`src/rtl/regset_bus_sequencer_pkg.sv`:
```
// Shared encodings for the register-set bus sequencer: bus sources, FSM states
// and the settle-counter width.
package regset_bus_sequencer_pkg;

  localparam int SETTLE_MAX   = 15;
  localparam int SETTLE_CNT_W = $clog2(SETTLE_MAX + 1);

  typedef enum logic [1:0] {
    SRC_REG0 = 2'd0,
    SRC_REG1 = 2'd1,
    SRC_EXT  = 2'd2,
    SRC_NONE = 2'd3
  } src_e;

  typedef enum logic [1:0] {
    ST_IDLE  = 2'd0,
    ST_DRIVE = 2'd1,
    ST_WRITE = 2'd2,
    ST_HOLD  = 2'd3
  } state_e;

endpackage

```
`src/rtl/regset_bus_sequencer.sv`:
```
// Initiator for register-set bus transfers: drives the source transmitter,
// lets the bus settle, strobes the destination write enables, then holds.
//
// state    | meaning
// ST_IDLE  | ready for a micro-op, all enables high
// ST_DRIVE | source transmitter enabled, settle down-counter running
// ST_WRITE | one-cycle destination write strobe, source still driving
// ST_HOLD  | write released, source still driving, done pulse
module regset_bus_sequencer
  import regset_bus_sequencer_pkg::*;
#(
  parameter int SETTLE_CYCLES = 1
) (
  input  logic       i_clk,
  input  logic       i_reset,
  input  logic       i_valid,
  output logic       o_ready,
  input  logic [1:0] i_src,
  input  logic [1:0] i_dst,
  output logic       o_ctrlRegBusSel,
  output logic       o_ctrlRegBusNOE,
  output logic       o_ctrlExtBusNOE,
  output logic       o_ctrlReg0NWE,
  output logic       o_ctrlReg1NWE,
  output logic       o_done,
  output logic       o_err,
  output logic [7:0] o_xferCount
);

  localparam logic [SETTLE_CNT_W-1:0] SETTLE_LOAD = SETTLE_CNT_W'(SETTLE_CYCLES - 1);

  state_e                  state_q, state_d;
  logic [SETTLE_CNT_W-1:0] cnt_q, cnt_d;
  src_e                    src_q, src_d;
  logic [1:0]              dst_q, dst_d;

  logic       ready_q, ready_d;
  logic       sel_q, sel_d;
  logic       reg_noe_q, reg_noe_d;
  logic       ext_noe_q, ext_noe_d;
  logic       nwe0_q, nwe0_d;
  logic       nwe1_q, nwe1_d;
  logic       done_q, done_d;
  logic       err_q, err_d;
  logic [7:0] xfer_q, xfer_d;

  logic accept;
  assign accept = i_valid & ready_q;

  // State register plus output registers; reset forces every strobe inactive.
  always_ff @(posedge i_clk or posedge i_reset) begin
    if (i_reset) begin
      state_q   <= ST_IDLE;
      cnt_q     <= '0;
      src_q     <= SRC_NONE;
      dst_q     <= 2'b00;
      ready_q   <= 1'b1;
      sel_q     <= 1'b0;
      reg_noe_q <= 1'b1;
      ext_noe_q <= 1'b1;
      nwe0_q    <= 1'b1;
      nwe1_q    <= 1'b1;
      done_q    <= 1'b0;
      err_q     <= 1'b0;
      xfer_q    <= 8'd0;
    end else begin
      state_q   <= state_d;
      cnt_q     <= cnt_d;
      src_q     <= src_d;
      dst_q     <= dst_d;
      ready_q   <= ready_d;
      sel_q     <= sel_d;
      reg_noe_q <= reg_noe_d;
      ext_noe_q <= ext_noe_d;
      nwe0_q    <= nwe0_d;
      nwe1_q    <= nwe1_d;
      done_q    <= done_d;
      err_q     <= err_d;
      xfer_q    <= xfer_d;
    end
  end

  always_comb begin
    state_d = state_q;
    cnt_d   = cnt_q;
    src_d   = src_q;
    dst_d   = dst_q;
    case (state_q)
      ST_IDLE: begin
        if (accept) begin
          state_d = ST_DRIVE;
          cnt_d   = SETTLE_LOAD;
          src_d   = src_e'(i_src);
          dst_d   = i_dst;
        end
      end
      ST_DRIVE: begin
        if (cnt_q == '0) state_d = ST_WRITE;
        else             cnt_d   = cnt_q - SETTLE_CNT_W'(1);
      end
      ST_WRITE: state_d = ST_HOLD;
      ST_HOLD:  state_d = ST_IDLE;
      default:  state_d = ST_IDLE;
    endcase
  end

  // Outputs are decoded from the next state so every strobe leaves a flop.
  always_comb begin
    ready_d   = (state_d == ST_IDLE);
    sel_d     = 1'b0;
    reg_noe_d = 1'b1;
    ext_noe_d = 1'b1;
    nwe0_d    = 1'b1;
    nwe1_d    = 1'b1;
    done_d    = 1'b0;
    err_d     = 1'b0;
    xfer_d    = xfer_q;
    if (state_d != ST_IDLE) begin
      if (src_d == SRC_REG0 || src_d == SRC_REG1) begin
        reg_noe_d = 1'b0;
        sel_d     = src_d[0];
      end else if (src_d == SRC_EXT) begin
        ext_noe_d = 1'b0;
      end
    end
    // A floating bus (no source) is never written.
    if (state_d == ST_WRITE && src_d != SRC_NONE) begin
      nwe0_d = ~dst_d[0];
      nwe1_d = ~dst_d[1];
    end
    if (state_d == ST_HOLD) begin
      done_d = 1'b1;
      err_d  = (src_d == SRC_NONE);
      if (src_d != SRC_NONE) xfer_d = xfer_q + 8'd1;
    end
  end

  assign o_ready         = ready_q;
  assign o_ctrlRegBusSel = sel_q;
  assign o_ctrlRegBusNOE = reg_noe_q;
  assign o_ctrlExtBusNOE = ext_noe_q;
  assign o_ctrlReg0NWE   = nwe0_q;
  assign o_ctrlReg1NWE   = nwe1_q;
  assign o_done          = done_q;
  assign o_err           = err_q;
  assign o_xferCount     = xfer_q;

endmodule

```
`config.mk`:
```
export PLATFORM = ihp-sg13g2
export DESIGN_NAME = regset_bus_sequencer
export DESIGN_NICKNAME = d
export VERILOG_FILES = /design/src/rtl/regset_bus_sequencer_pkg.sv /design/src/rtl/regset_bus_sequencer.sv
export SDC_FILE = /design/constraint.sdc
export NUM_CORES = 1
export LEC_CHECK = 0
export ABC_AREA = 1
export CAP_MARGIN = 0
export CORE_AREA = 25 25 88 91
export DETAILED_ROUTE_END_ITERATION = 8
export DIE_AREA = 0 0 113 116
export DONT_BUFFER_PORTS = 1
export PLACE_DENSITY = 0.79
export RECOVER_POWER = 50
export SETUP_SLACK_MARGIN = 0.02
export SYNTH_ARGS = -nofsm -noshare
export SYNTH_HDL_FRONTEND = slang
export SYNTH_SLANG_ARGS = --single-unit
```
`constraint.sdc`:
```
create_clock -name i_clk -period 1.25 [get_ports i_clk]
set_clock_uncertainty 0.1 [all_clocks]
set_input_delay 0.25 -clock i_clk [delete_from_list [all_inputs] [get_ports i_clk]]
set_output_delay 0.25 -clock i_clk [all_outputs]
set_load 0.02 [all_outputs]
```
==> impl_results.md, run 1 <==
- Capturing element type of the critical path: flip-flop
- Maxcap violations: 0
- Num tapcells: 0
- Clock latency at the later pin of the worst-skew pair: between 0.2 and 0.25 ns
- Worst ir drop on vdd: approximately 17 mV
- Crit path setup slack, layout: between 0.1 and 0.15 ns
- CP Launch Type: flip-flop
- Final layout net count: ~150
- Maximum frequency from static timing analysis: about 880 MHz
- Total overflow reported by the global router: 0
- Post-layout instance area: between 2000 and 2500 um^2
- Final-report hold violation count: 0
- Number of warnings issued by yosys: 1
- Sequential share of the synthesized area: 0.605
- Pin count of the biggest net entering global routing: 9
- Global routing Metal3 resource utilization: 0.0582
- Row count: 17
- Outcome: finished clean
- Unrepaired setup endpoints after global routing: no
- Chip height: approximately 120 um
- Fraction of power consumed by combinational cells: 0.273
- Top Usage Layer GRT: Metal2
- Max FO, Critical Path: 8
- Number of sinks on the clock net: 26
- Initial Util: 0.525
- # H-tree levels: 2
- Clock tree root buffer cell: buf_2
- Area added between synthesis and finish: 6.63%
- Hold crit path type: input pin to flip-flop
- Layout fillers: ~210
- Max transition margin: 0.910
- Classification of the worst setup path: flip-flop to flip-flop
- Post-placement worst setup slack: 0.0909 ns
- Static leakage power: ~120 nW
- Internal: between 1.5 and 2 mW
- Global-route wire length before repair: 5050 um
- Number of nets with antenna violations after detailed routing: 0
- Combined area of all synthesized cells: between 2000 and 2500 um^2
- Share of total power in the clock network: 0.100
- Max Slew Vio Count: 0
- Routed wirelength normalized by instance count: between 20 and 25 um
- GRT Util Overall: 0.0362
- HPWL after detailed placement: 2430 um
- Detailed-routing wirelength on Metal2: roughly 1700 um
- Power density relative to cell area: around 1100 nW/um^2
- Net Switching: 0.704 mW
- Post-layout instance count excluding filler cells: between 100 and 150
- Placed cell area: 2170 um^2
- Metal2 demand-to-capacity share in global routing: 0.0893
- Mean instance size in the synthesized netlist: approximately 17 um^2
- Clock tree from TritonCTS: built
- Metal4 Wirelength: about 36 um
- Net Sw Frac: 0.279
- Last weighted congestion value of the routability-driven placer: 0.512
- Total die area: about 13000 um^2
- Initial antenna violation count: 0
- Metal4 global-route usage: 0
- Number of distinct library cells after synthesis: 19
- Die width: 113 um
- CTS Buf Count: 5
- Post-route setup TNS: 0 ns
- Part of the total power dissipated in sequential elements: 0.628
- Total I/O pin count: 23
- DRT iter0 DRCs: 47
- Critical path data arrival time: 1.12 ns
- Number of buffers on the longest clock path: 2
- Input/output buffers: 0
- Core box area: between 4000 and 5000 um^2
- Number of cells in the design after placement: 133
- Length of the first detailed-routing pass in iterations: 4
- Diode insertion count for antenna repair: 0
- Share of final-layout standard cells stronger than drive strength 1: 0.135
- Synthesized netlist cell count: 124
- DR vias/cell: approximately 5.5
- # DRC: 0
- Post-synthesis net count: 131
- Ratio of final minimum period to clock period: 0.911
- Metal3 layer wire length in the routed design: 1360 um
- Actual slew at the worst max-slew pin: between 0.2 and 0.25 ns
- Total chip power: about 2.5 mW
- Register bit total from synthesis: 26
- Clock edge transition at the registers on the reported setup and hold paths: 0.07 ns
- Final setup violation count: 0
- Number of global-route vias before repair: about 780
- Number of max-fanout violations in the final report: 0
- Total detailed-routing wirelength: around 3100 um
- Crit path time final: around 1.1 ns
- Total vias in the final route: just under 800
- Final core utilization: 0.560
- Required time of the critical path: approximately 1.2 ns
- Worst slack on hold paths: between 0.1 and 0.15 ns
==> worst max-delay path: stages, from the launching register on <==
cell	delay, ns
dfrbpq_1	0.22
nor2_2	0.10
nand2_2	0.09
nand2_2	0.04
nand2_2	0.07
nand2_2	0.06
nand2_2	0.12
buf_8	0.12
o21ai_1	0.09
==> cell usage after synthesis (all sizes together) <==
cell type | number | area, um^2
nor2b | 2 | 18.1
nor3 | 3 | 27.2
o21ai | 10 | 90.7
inv | 23 | 127
a22oi | 1 | 10.8
nor2 | 11 | 87.1
xor2 | 2 | 29.0
nand2 | 26 | 210
a21oi | 3 | 27.2
nand3 | 4 | 36.3
nand4 | 2 | 21.8
xnor2 | 5 | 72.6
nand2b | 5 | 50.8
dfrbpq | 26 | 1270
buf | 1 | 23.6
==> kinds of logic after synthesis <==
kind of cell              count (synthesis)  share of synthesized area
AOI/OAI and AO/OA                        14                     0.0611
xor gates and xnor gates                  7                     0.0482
buffers and inverters                    24                     0.0715
DFF                                      26                      0.605
and+or+nand+nor                          53                      0.214
==> final cells by class <==
class                   count  area [um^2]  area share
multi-input cells          74          693       0.309
clock buffers               5         45.4      0.0202
flip-flops and latches     26         1270       0.567
inverters                  23          127      0.0565
repair buffers             11         96.2      0.0428
clock inverters             2         10.9     0.00485
==> power groups by stage <==
stage | clock network [mW] | logic [mW] | registers, mW
floorplan | 0 | 0.471 | 1.66
global placement | 0 | 0.674 | 1.61
detailed placement | 0 | 0.693 | 1.61
CTS | 0.259 | 0.697 | 1.59
global route | 0.290 | 0.776 | 1.60
finish | 0.252 | 0.689 | 1.59
==> path summary, 6_finish.rpt <==
kind                                              end  depth (start not counted)  slack, ns            startpoint
hold / removal                     dst_q[1]$_DFF_PP0_                          2       0.10              i_dst[1]
setup / recovery           o_xferCount[3]$_DFFE_PP0P_                          8       0.11  state_q[0]$_DFF_PP0_
hold reg to reg                  cnt_q[3]$_DFFE_PP0P_                          2       0.18  cnt_q[3]$_DFFE_PP0P_
min in group asynchronous        state_q[0]$_DFF_PP0_                          1       0.23               i_reset
max in group asynchronous   o_ctrlRegBusSel$_DFF_PP0_                          2       0.52               i_reset
setup reg to reg           o_xferCount[3]$_DFFE_PP0P_                          8       0.11  state_q[0]$_DFF_PP0_
==> cells in the final DEF (no fill, tap or decap) <==
cell type  synthesis  layout
inv_1             22      24
nor2b_1            2       2
nor2_2             2       4
dfrbpq_1          26      26
buf_8              1       1
nand2b_1           4       4
o21ai_1           10      10
nor3_1             3       3
a21oi_1            3       3
inv_2              1       1
nand2_1           20      19
buf_2              0       5
nand4_1            2       2
nand3_1            4       4
xnor2_1            5       5
xor2_1             2       2
a22oi_1            1       1
nand2_2            6       7
nor2_1             9       7
buf_1              0      10
nand2b_2           1       1
==> timing repair <==
action                     4_1_cts  5_1_grt
setup buffers                    0        1
resized for setup                0        3
setup endpoints to repair        0        5
hold buffers                     0        0
==> registers in the layout (all words and copies together), names as in the netlist <==
name,cells
cnt_q,4
state_q,2
o_xferCount,8
o_done,1
o_err,1
o_ctrlReg0NWE,1
src_q,2
o_ctrlRegBusSel,1
o_ctrlReg1NWE,1
o_ctrlExtBusNOE,1
o_ready,1
o_ctrlRegBusNOE,1
dst_q,2
==> metal layers <==
layer	vias up	share of wire
Metal5	-	0
Metal4	0	0.012
Metal2	331	0.55
Metal1	434	-
Metal3	8	0.44
Note: power is estimated with default switching activity, not from simulation.
==> inputs of run 2 (changes only) <==
- RECOVER_POWER: 50 -> not set
==> run 2 against run 1 <==
  * Die area stayed put
  * Sequential cell count stayed put
  * Via count is 0.13% lower
  * First-iteration DRC count stayed put
  * Critical path depth stayed put
  * Non-clock buffer count stayed put
  * Sequential share of layout area hardly changed
  * Design area hardly changed
  * Critical path type unchanged
  * Clock power hardly changed
  * Clock-buffer cell count stayed put
==> impl_results.md, run 2 (synthesis results as in run 1) <==
- Number of sinks on the clock net: 26 (unchanged)
- Share of final-layout standard cells stronger than drive strength 1: 0.142 (+0.00709)
- Worst ir drop on vdd: 16.9 mV (about the same)
- Number of buffers on the longest clock path: 2 (unchanged)
- Max Slew Vio Count: 0 (unchanged)
- Top library cells by usage in the layout, fill and taps aside: dfrbpq_1, inv_1, nand2_1, o21ai_1, buf_1
- Capturing element type of the critical path: flip-flop
- DR vias/cell: 5.48 (-0.13%)
- Max transition margin: 0.917 (+0.00635)
- Post-route setup TNS: 0 ns (unchanged)
- Unrepaired setup endpoints after global routing: no
- Worst setup startpoint: state_q[0]$_DFF_PP0_
- DRT iter0 DRCs: 47 (unchanged)
- # H-tree levels: 2 (unchanged)
- Count of hold buffers inserted by post-cts repair: 0 (unchanged)
- Core box area: 4010 um^2 (unchanged)
- Initial Util: 0.525 (unchanged)
- Worst slack on hold paths: 0.102 ns (-0.000128 ns)
- Global-route wire length before repair: 5050 um (unchanged)
- Critical Path, Cell by Cell: nor2_2 -> nand2_2 -> nand2_2 -> nand2_2 -> nand2_2 -> nand2_2 -> buf_8 -> o21ai_1
- Input/output buffers: 0 (unchanged)
- Total vias in the final route: 772 (-0.13%)
- Area added between synthesis and finish: 6.72% (about the same)
- Critical path data arrival time: 1.12 ns (about the same)
- Maximum frequency from static timing analysis: 876 MHz (-0.21%)
- Clock edge transition at the registers on the reported setup and hold paths: 0.07 ns (about the same)
- Number of global-route vias before repair: 775 (unchanged)
- GRT Util Overall: 0.0362 (unchanged)
- CP Launch Type: flip-flop
- Final core utilization: 0.561 (about the same)
- Chip height: 116 um (unchanged)
- Routed wirelength normalized by instance count: 22.1 um (+0.16%)
- Crit path time final: 1.14 ns (+0.00236 ns)
- Ratio of final minimum period to clock period: 0.913 (+0.00189)
- HPWL after detailed placement: 2430 um (unchanged)
- Classification of the worst setup path: flip-flop to flip-flop
- Post-layout instance count excluding filler cells: 141 (unchanged)
- Required time of the critical path: 1.23 ns (about the same)
- Maxcap violations: 0 (unchanged)
- Clock tree from TritonCTS: built
- Total detailed-routing wirelength: 3110 um (+0.16%)
- Number of nets with antenna violations after detailed routing: 0 (unchanged)
- Num tapcells: 0 (unchanged)
- Beginning of the worst register-to-register path: state_q[0]$_DFF_PP0_
- Max FO, Critical Path: 8 (unchanged)
- Crit path largest cell delay: 0.22 ns (about the same)
- Flip-flop count of the largest register, all copies and words added: 8 (unchanged)
- Number of max-fanout violations in the final report: 0 (unchanged)
- Post-layout instance area: 2250 um^2 (about the same)
- Row count: 17 (unchanged)
- Final layout net count: 148 (unchanged)
- Most frequent CP cell: nand2_2
- Static leakage power: 121 nW (about the same)
- # DRC: 0 (unchanged)
- Layout fillers: 211 (unchanged)
- Clock latency at the later pin of the worst-skew pair: 0.21 ns (about the same)
- Outcome: finished clean
- Die width: 113 um (unchanged)
- Pin count of the biggest net entering global routing: 9 (unchanged)
- Critical Path Slowest Stage Cell: dfrbpq_1
- Placed cell area: 2170 um^2 (unchanged)
- Clock tree root buffer cell: buf_2
- Total die area: 13100 um^2 (unchanged)
- Total overflow reported by the global router: 0 (unchanged)
- CTS Buf Count: 5 (unchanged)
- Final-report hold violation count: 0 (unchanged)
- Final setup violation count: 0 (unchanged)
- Last weighted congestion value of the routability-driven placer: 0.512 (unchanged)
- Commonest non-fill, non-tap cell in the layout: dfrbpq_1
- Total I/O pin count: 23 (unchanged)
- Length of the first detailed-routing pass in iterations: 4 (unchanged)
- Actual slew at the worst max-slew pin: 0.209 ns (-0.0159 ns)
- Initial antenna violation count: 0 (unchanged)
- Hold crit path type: input pin to flip-flop
- Power density relative to cell area: 1120 nW/um^2 (about the same)
- Number of cells in the design after placement: 133 (unchanged)
- Diode insertion count for antenna repair: 0 (unchanged)
- Hold path start: i_dst[1]
[run 2: cell count changes in the layout (fill, tap and decap cells not counted)]
cell	before	now
buf_2	5	6
buf_1	10	9
[run 2: metal layers]
metal   up-vias  GRT usage  wire length (um)
Metal1      434          -                 -
Metal3        8     0.0582              1370
Metal2      330     0.0893              1710
Metal4        0          0                36
Metal5        -          0                 0
[run 2: repair_timing]
| item | CTS | global route |
|---|---|---|
| hold endpoints to repair | 0 | 0 |
| setup buffers | 0 | 1 |
| setup endpoints to repair | 0 | 5 |
| resized for setup | 0 | 3 |
[run 2: area by class of cell]
type | count | area [um^2] | area share
clock buffer | 5 | 45.4 | 0.0202
clock inverter | 2 | 10.9 | 0.00484
inverter | 23 | 127 | 0.0565
multi-input combinational | 74 | 693 | 0.308
sequential | 26 | 1270 | 0.567
timing repair buffer | 11 | 98.0 | 0.0436
[run 2: path summary, 6_finish.rpt]
path / to / slack, ns / depth (start not counted)
max: o_xferCount[3]$_DFFE_PP0P_ / 0.11 / 8
min: dst_q[1]$_DFF_PP0_ / 0.10 / 2
max reg2reg: o_xferCount[3]$_DFFE_PP0P_ / 0.11 / 8
min reg2reg: cnt_q[3]$_DFFE_PP0P_ / 0.18 / 2
max in group asynchronous: o_ctrlReg1NWE$_DFF_PP1_ / 0.56 / 2
min in group asynchronous: state_q[0]$_DFF_PP0_ / 0.23 / 1
[run 2: per-stage QoR]
stage,power (mW),setup WS [ns]
after floorplan,2.14,0.150
after global placement,2.28,0.124
after detailed placement,2.31,0.0909
after CTS,2.54,0.107
after global routing,2.67,0.0366
final,2.53,0.109
[run 2: critical path, delay by kind of cell, from the launching register on]
family / cells / cell delay [ns]
buffers and inverters: 1 / 0.12
flip-flops: 1 / 0.22
AND/OR/NAND/NOR: 6 / 0.48
AO/OA/AOI/OAI: 1 / 0.09
[run 2: where the power goes]
| part | switching (mW) | total [mW] | internal (mW) |
|---|---|---|---|
| Clock | 0.167 | 0.252 | 0.0853 |
| Combinational | 0.451 | 0.690 | 0.239 |
| Sequential | 0.0871 | 1.59 | 1.50 |
==> inputs of run 3 (changes only) <==
- CORE_AREA: 25 25 88 91 -> 18 18 81 84
- DIE_AREA: 0 0 113 116 -> 0 0 99 102
==> run 3 against run 2 <==
  * First-iteration DRC count shrank 15%
  * Clock power is essentially flat
  * Utilization is 0.50 points lower
  * Combinational power is essentially flat
  * Routed wire length increased by 0.90%
  * Worst hold slack gained 0.0025 ns
  * Critical path type unchanged
  * Largest cell class unchanged
  * Highest routed layer is now Metal5
==> impl_results.md, run 3 (synthesis results as in run 1) <==
- Power density relative to cell area: 1130 nW/um^2 (+0.67%)
- Part of the total power dissipated in sequential elements: 0.629 (+0.002)
- Final-report hold violation count: 0 (unchanged)
- CTS Buf Count: 5 (unchanged)
- Net Switching: 0.703 mW (-0.26%)
- Initial antenna violation count: 0 (unchanged)
- Clock tree from TritonCTS: built
- Layout fillers: 229 (+8.5%)
- Total detailed-routing wirelength: 3140 um (+0.90%)
- Total overflow reported by the global router: 0 (unchanged)
- Detailed-routing wirelength on Metal2: 1840 um (+7.7%)
- Area added between synthesis and finish: 5.77%
- Ratio of final minimum period to clock period: 0.912 (about the same)
- Maximum frequency from static timing analysis: 877 MHz (about the same)
- Diode insertion count for antenna repair: 0 (unchanged)
- Num tapcells: 0 (unchanged)
- Max Slew Vio Count: 0 (unchanged)
- Static leakage power: 119 nW (-1.7%)
- Total vias in the final route: 789 (+2.2%)
- Clock edge transition at the registers on the reported setup and hold paths: 0.08 ns (about the same)
- Required time of the critical path: 1.23 ns (about the same)
- Core box area: 4010 um^2 (unchanged)
- Number of nets with antenna violations after detailed routing: 0 (unchanged)
- DRT iter0 DRCs: 40 (-15%)
- Global-route wire length before repair: 5040 um (-0.28%)
- Final layout net count: 147 (-0.68%)
- Number of sinks on the clock net: 26 (unchanged)
- Initial Util: 0.525 (unchanged)
- Placed cell area: 2170 um^2 (about the same)
- Metal3 layer wire length in the routed design: 1240 um (-9.6%)
- DR vias/cell: 5.64 (+2.9%)
- Number of max-fanout violations in the final report: 0 (unchanged)
- Top library cells by usage in the layout, fill and taps aside: dfrbpq_1, inv_1, nand2_1, o21ai_1
- Outcome: finished clean
- Die width: 99 um (-12%)
- Metal4 Wirelength: 31 um (-14%)
- Number of buffers on the longest clock path: 2 (unchanged)
- Net Sw Frac: 0.279 (about the same)
- Count of hold buffers inserted by post-cts repair: 0 (unchanged)
- Unrepaired setup endpoints after global routing: no
- Total chip power: 2.52 mW (-0.22%)
- Routed wirelength normalized by instance count: 22.4 um (+1.6%)
- Max FO, Critical Path: 8 (unchanged)
- # H-tree levels: 2 (unchanged)
- Number of global-route vias before repair: 778 (+0.39%)
- Hold crit path type: input pin to flip-flop
- Row count: 17 (unchanged)
- Total die area: 10100 um^2 (-23%)
- HPWL after detailed placement: 2500 um (+2.7%)
- Maxcap violations: 0 (unchanged)
- Post-route setup TNS: 0 ns (unchanged)
- GRT Util Overall: 0.0476 (+0.0114)
- Actual slew at the worst max-slew pin: 0.232 ns (+0.0237 ns)
- Capturing element type of the critical path: flip-flop
- Input/output buffers: 0 (unchanged)
- Number of resized instances in the post-cts repair step: 0 (unchanged)
- Post-layout instance area: 2230 um^2 (-0.89%)
- Classification of the worst setup path: flip-flop to flip-flop
- Commonest non-fill, non-tap cell in the layout: dfrbpq_1
- Total I/O pin count: 23 (unchanged)
- Share of total power in the clock network: 0.099 (about the same)
- Internal: 1.82 mW (-0.21%)
- Final setup violation count: 0 (unchanged)
- Clock tree root buffer cell: buf_2
- # DRC: 0 (unchanged)
- Flip-flop count of the largest register, all copies and words added: 8 (unchanged)
- Critical path data arrival time: 1.12 ns (about the same)
- Post-CTS Setup Repair Bufs: 0 (unchanged)
- Crit path time final: 1.14 ns (-0.000900 ns)
- Share of final-layout standard cells stronger than drive strength 1: 0.114 (-0.0276)
- Last weighted congestion value of the routability-driven placer: 0.464 (-9.3%)
- CP Launch Type: flip-flop
- Worst ir drop on vdd: 8.09 mV (-52%)
- Pin count of the biggest net entering global routing: 9 (unchanged)
- Chip height: 102 um (-12%)
- Clock latency at the later pin of the worst-skew pair: 0.20 ns (about the same)
- Max transition margin: 0.907 (-0.00945)
- Fraction of power consumed by combinational cells: 0.272 (about the same)
- Length of the first detailed-routing pass in iterations: 4 (unchanged)
## run 3: final timing paths
path,to,slack (ns),start,depth (start not counted)
worst min register to register,cnt_q[3]$_DFFE_PP0P_,0.19,cnt_q[3]$_DFFE_PP0P_,2
worst max register to register,o_xferCount[3]$_DFFE_PP0P_,0.11,state_q[0]$_DFF_PP0_,8
min in group asynchronous,cnt_q[2]$_DFFE_PP0P_,0.17,i_reset,1
worst max-delay path,o_xferCount[3]$_DFFE_PP0P_,0.11,state_q[0]$_DFF_PP0_,8
worst min-delay path,dst_q[1]$_DFF_PP0_,0.10,i_dst[1],2
max in group asynchronous,o_ctrlRegBusNOE$_DFF_PP1_,0.57,i_reset,2
## run 3: critical path, stage by stage (launching register included)
cell      delay [ns]
dfrbpq_1        0.21
nor2_2          0.10
nand2_2         0.09
nand2_2         0.04
nand2_2         0.07
nand2_2         0.06
nand2_2         0.12
buf_8           0.12
o21ai_1         0.09
## run 3: final cells by class
| class | instances | area, um^2 | share of cell area |
|---|---|---|---|
| Sequential cell | 26 | 1270 | 0.572 |
| Multi-Input combinational cell | 74 | 682 | 0.306 |
| Inverter | 23 | 127 | 0.0570 |
| Timing Repair Buffer | 10 | 88.9 | 0.0399 |
| Clock buffer | 5 | 45.4 | 0.0204 |
| Clock inverter | 2 | 10.9 | 0.00489 |
## run 3: per-layer routing
| metal | part of all wire | global-route usage |
|---|---|---|
| Metal4 | 0.0099 | 0 |
| Metal3 | 0.39 | 0.0650 |
| Metal5 | 0.0099 | 0 |
| Metal2 | 0.59 | 0.132 |
## run 3: metrics by stage
step            util  std cells  hold WS (ns)  worst slack, ns
2_1_floorplan      -        124         0.149            0.150
3_3_place_gp   0.542        133         0.159            0.130
3_5_place_dp   0.542        133         0.173           0.0761
4_1_cts        0.556        140        0.0933           0.0990
5_1_grt        0.556        140        0.0824           0.0210
6_report       0.556        140         0.105            0.109
## run 3: power by group through the flow
stage	logic, mW	registers, mW	clock network, mW
5_1_grt	0.771	1.60	0.286
3_5_place_dp	0.694	1.62	0
4_1_cts	0.700	1.59	0.258
2_1_floorplan	0.471	1.66	0
6_report	0.687	1.59	0.249
3_3_place_gp	0.668	1.61	0
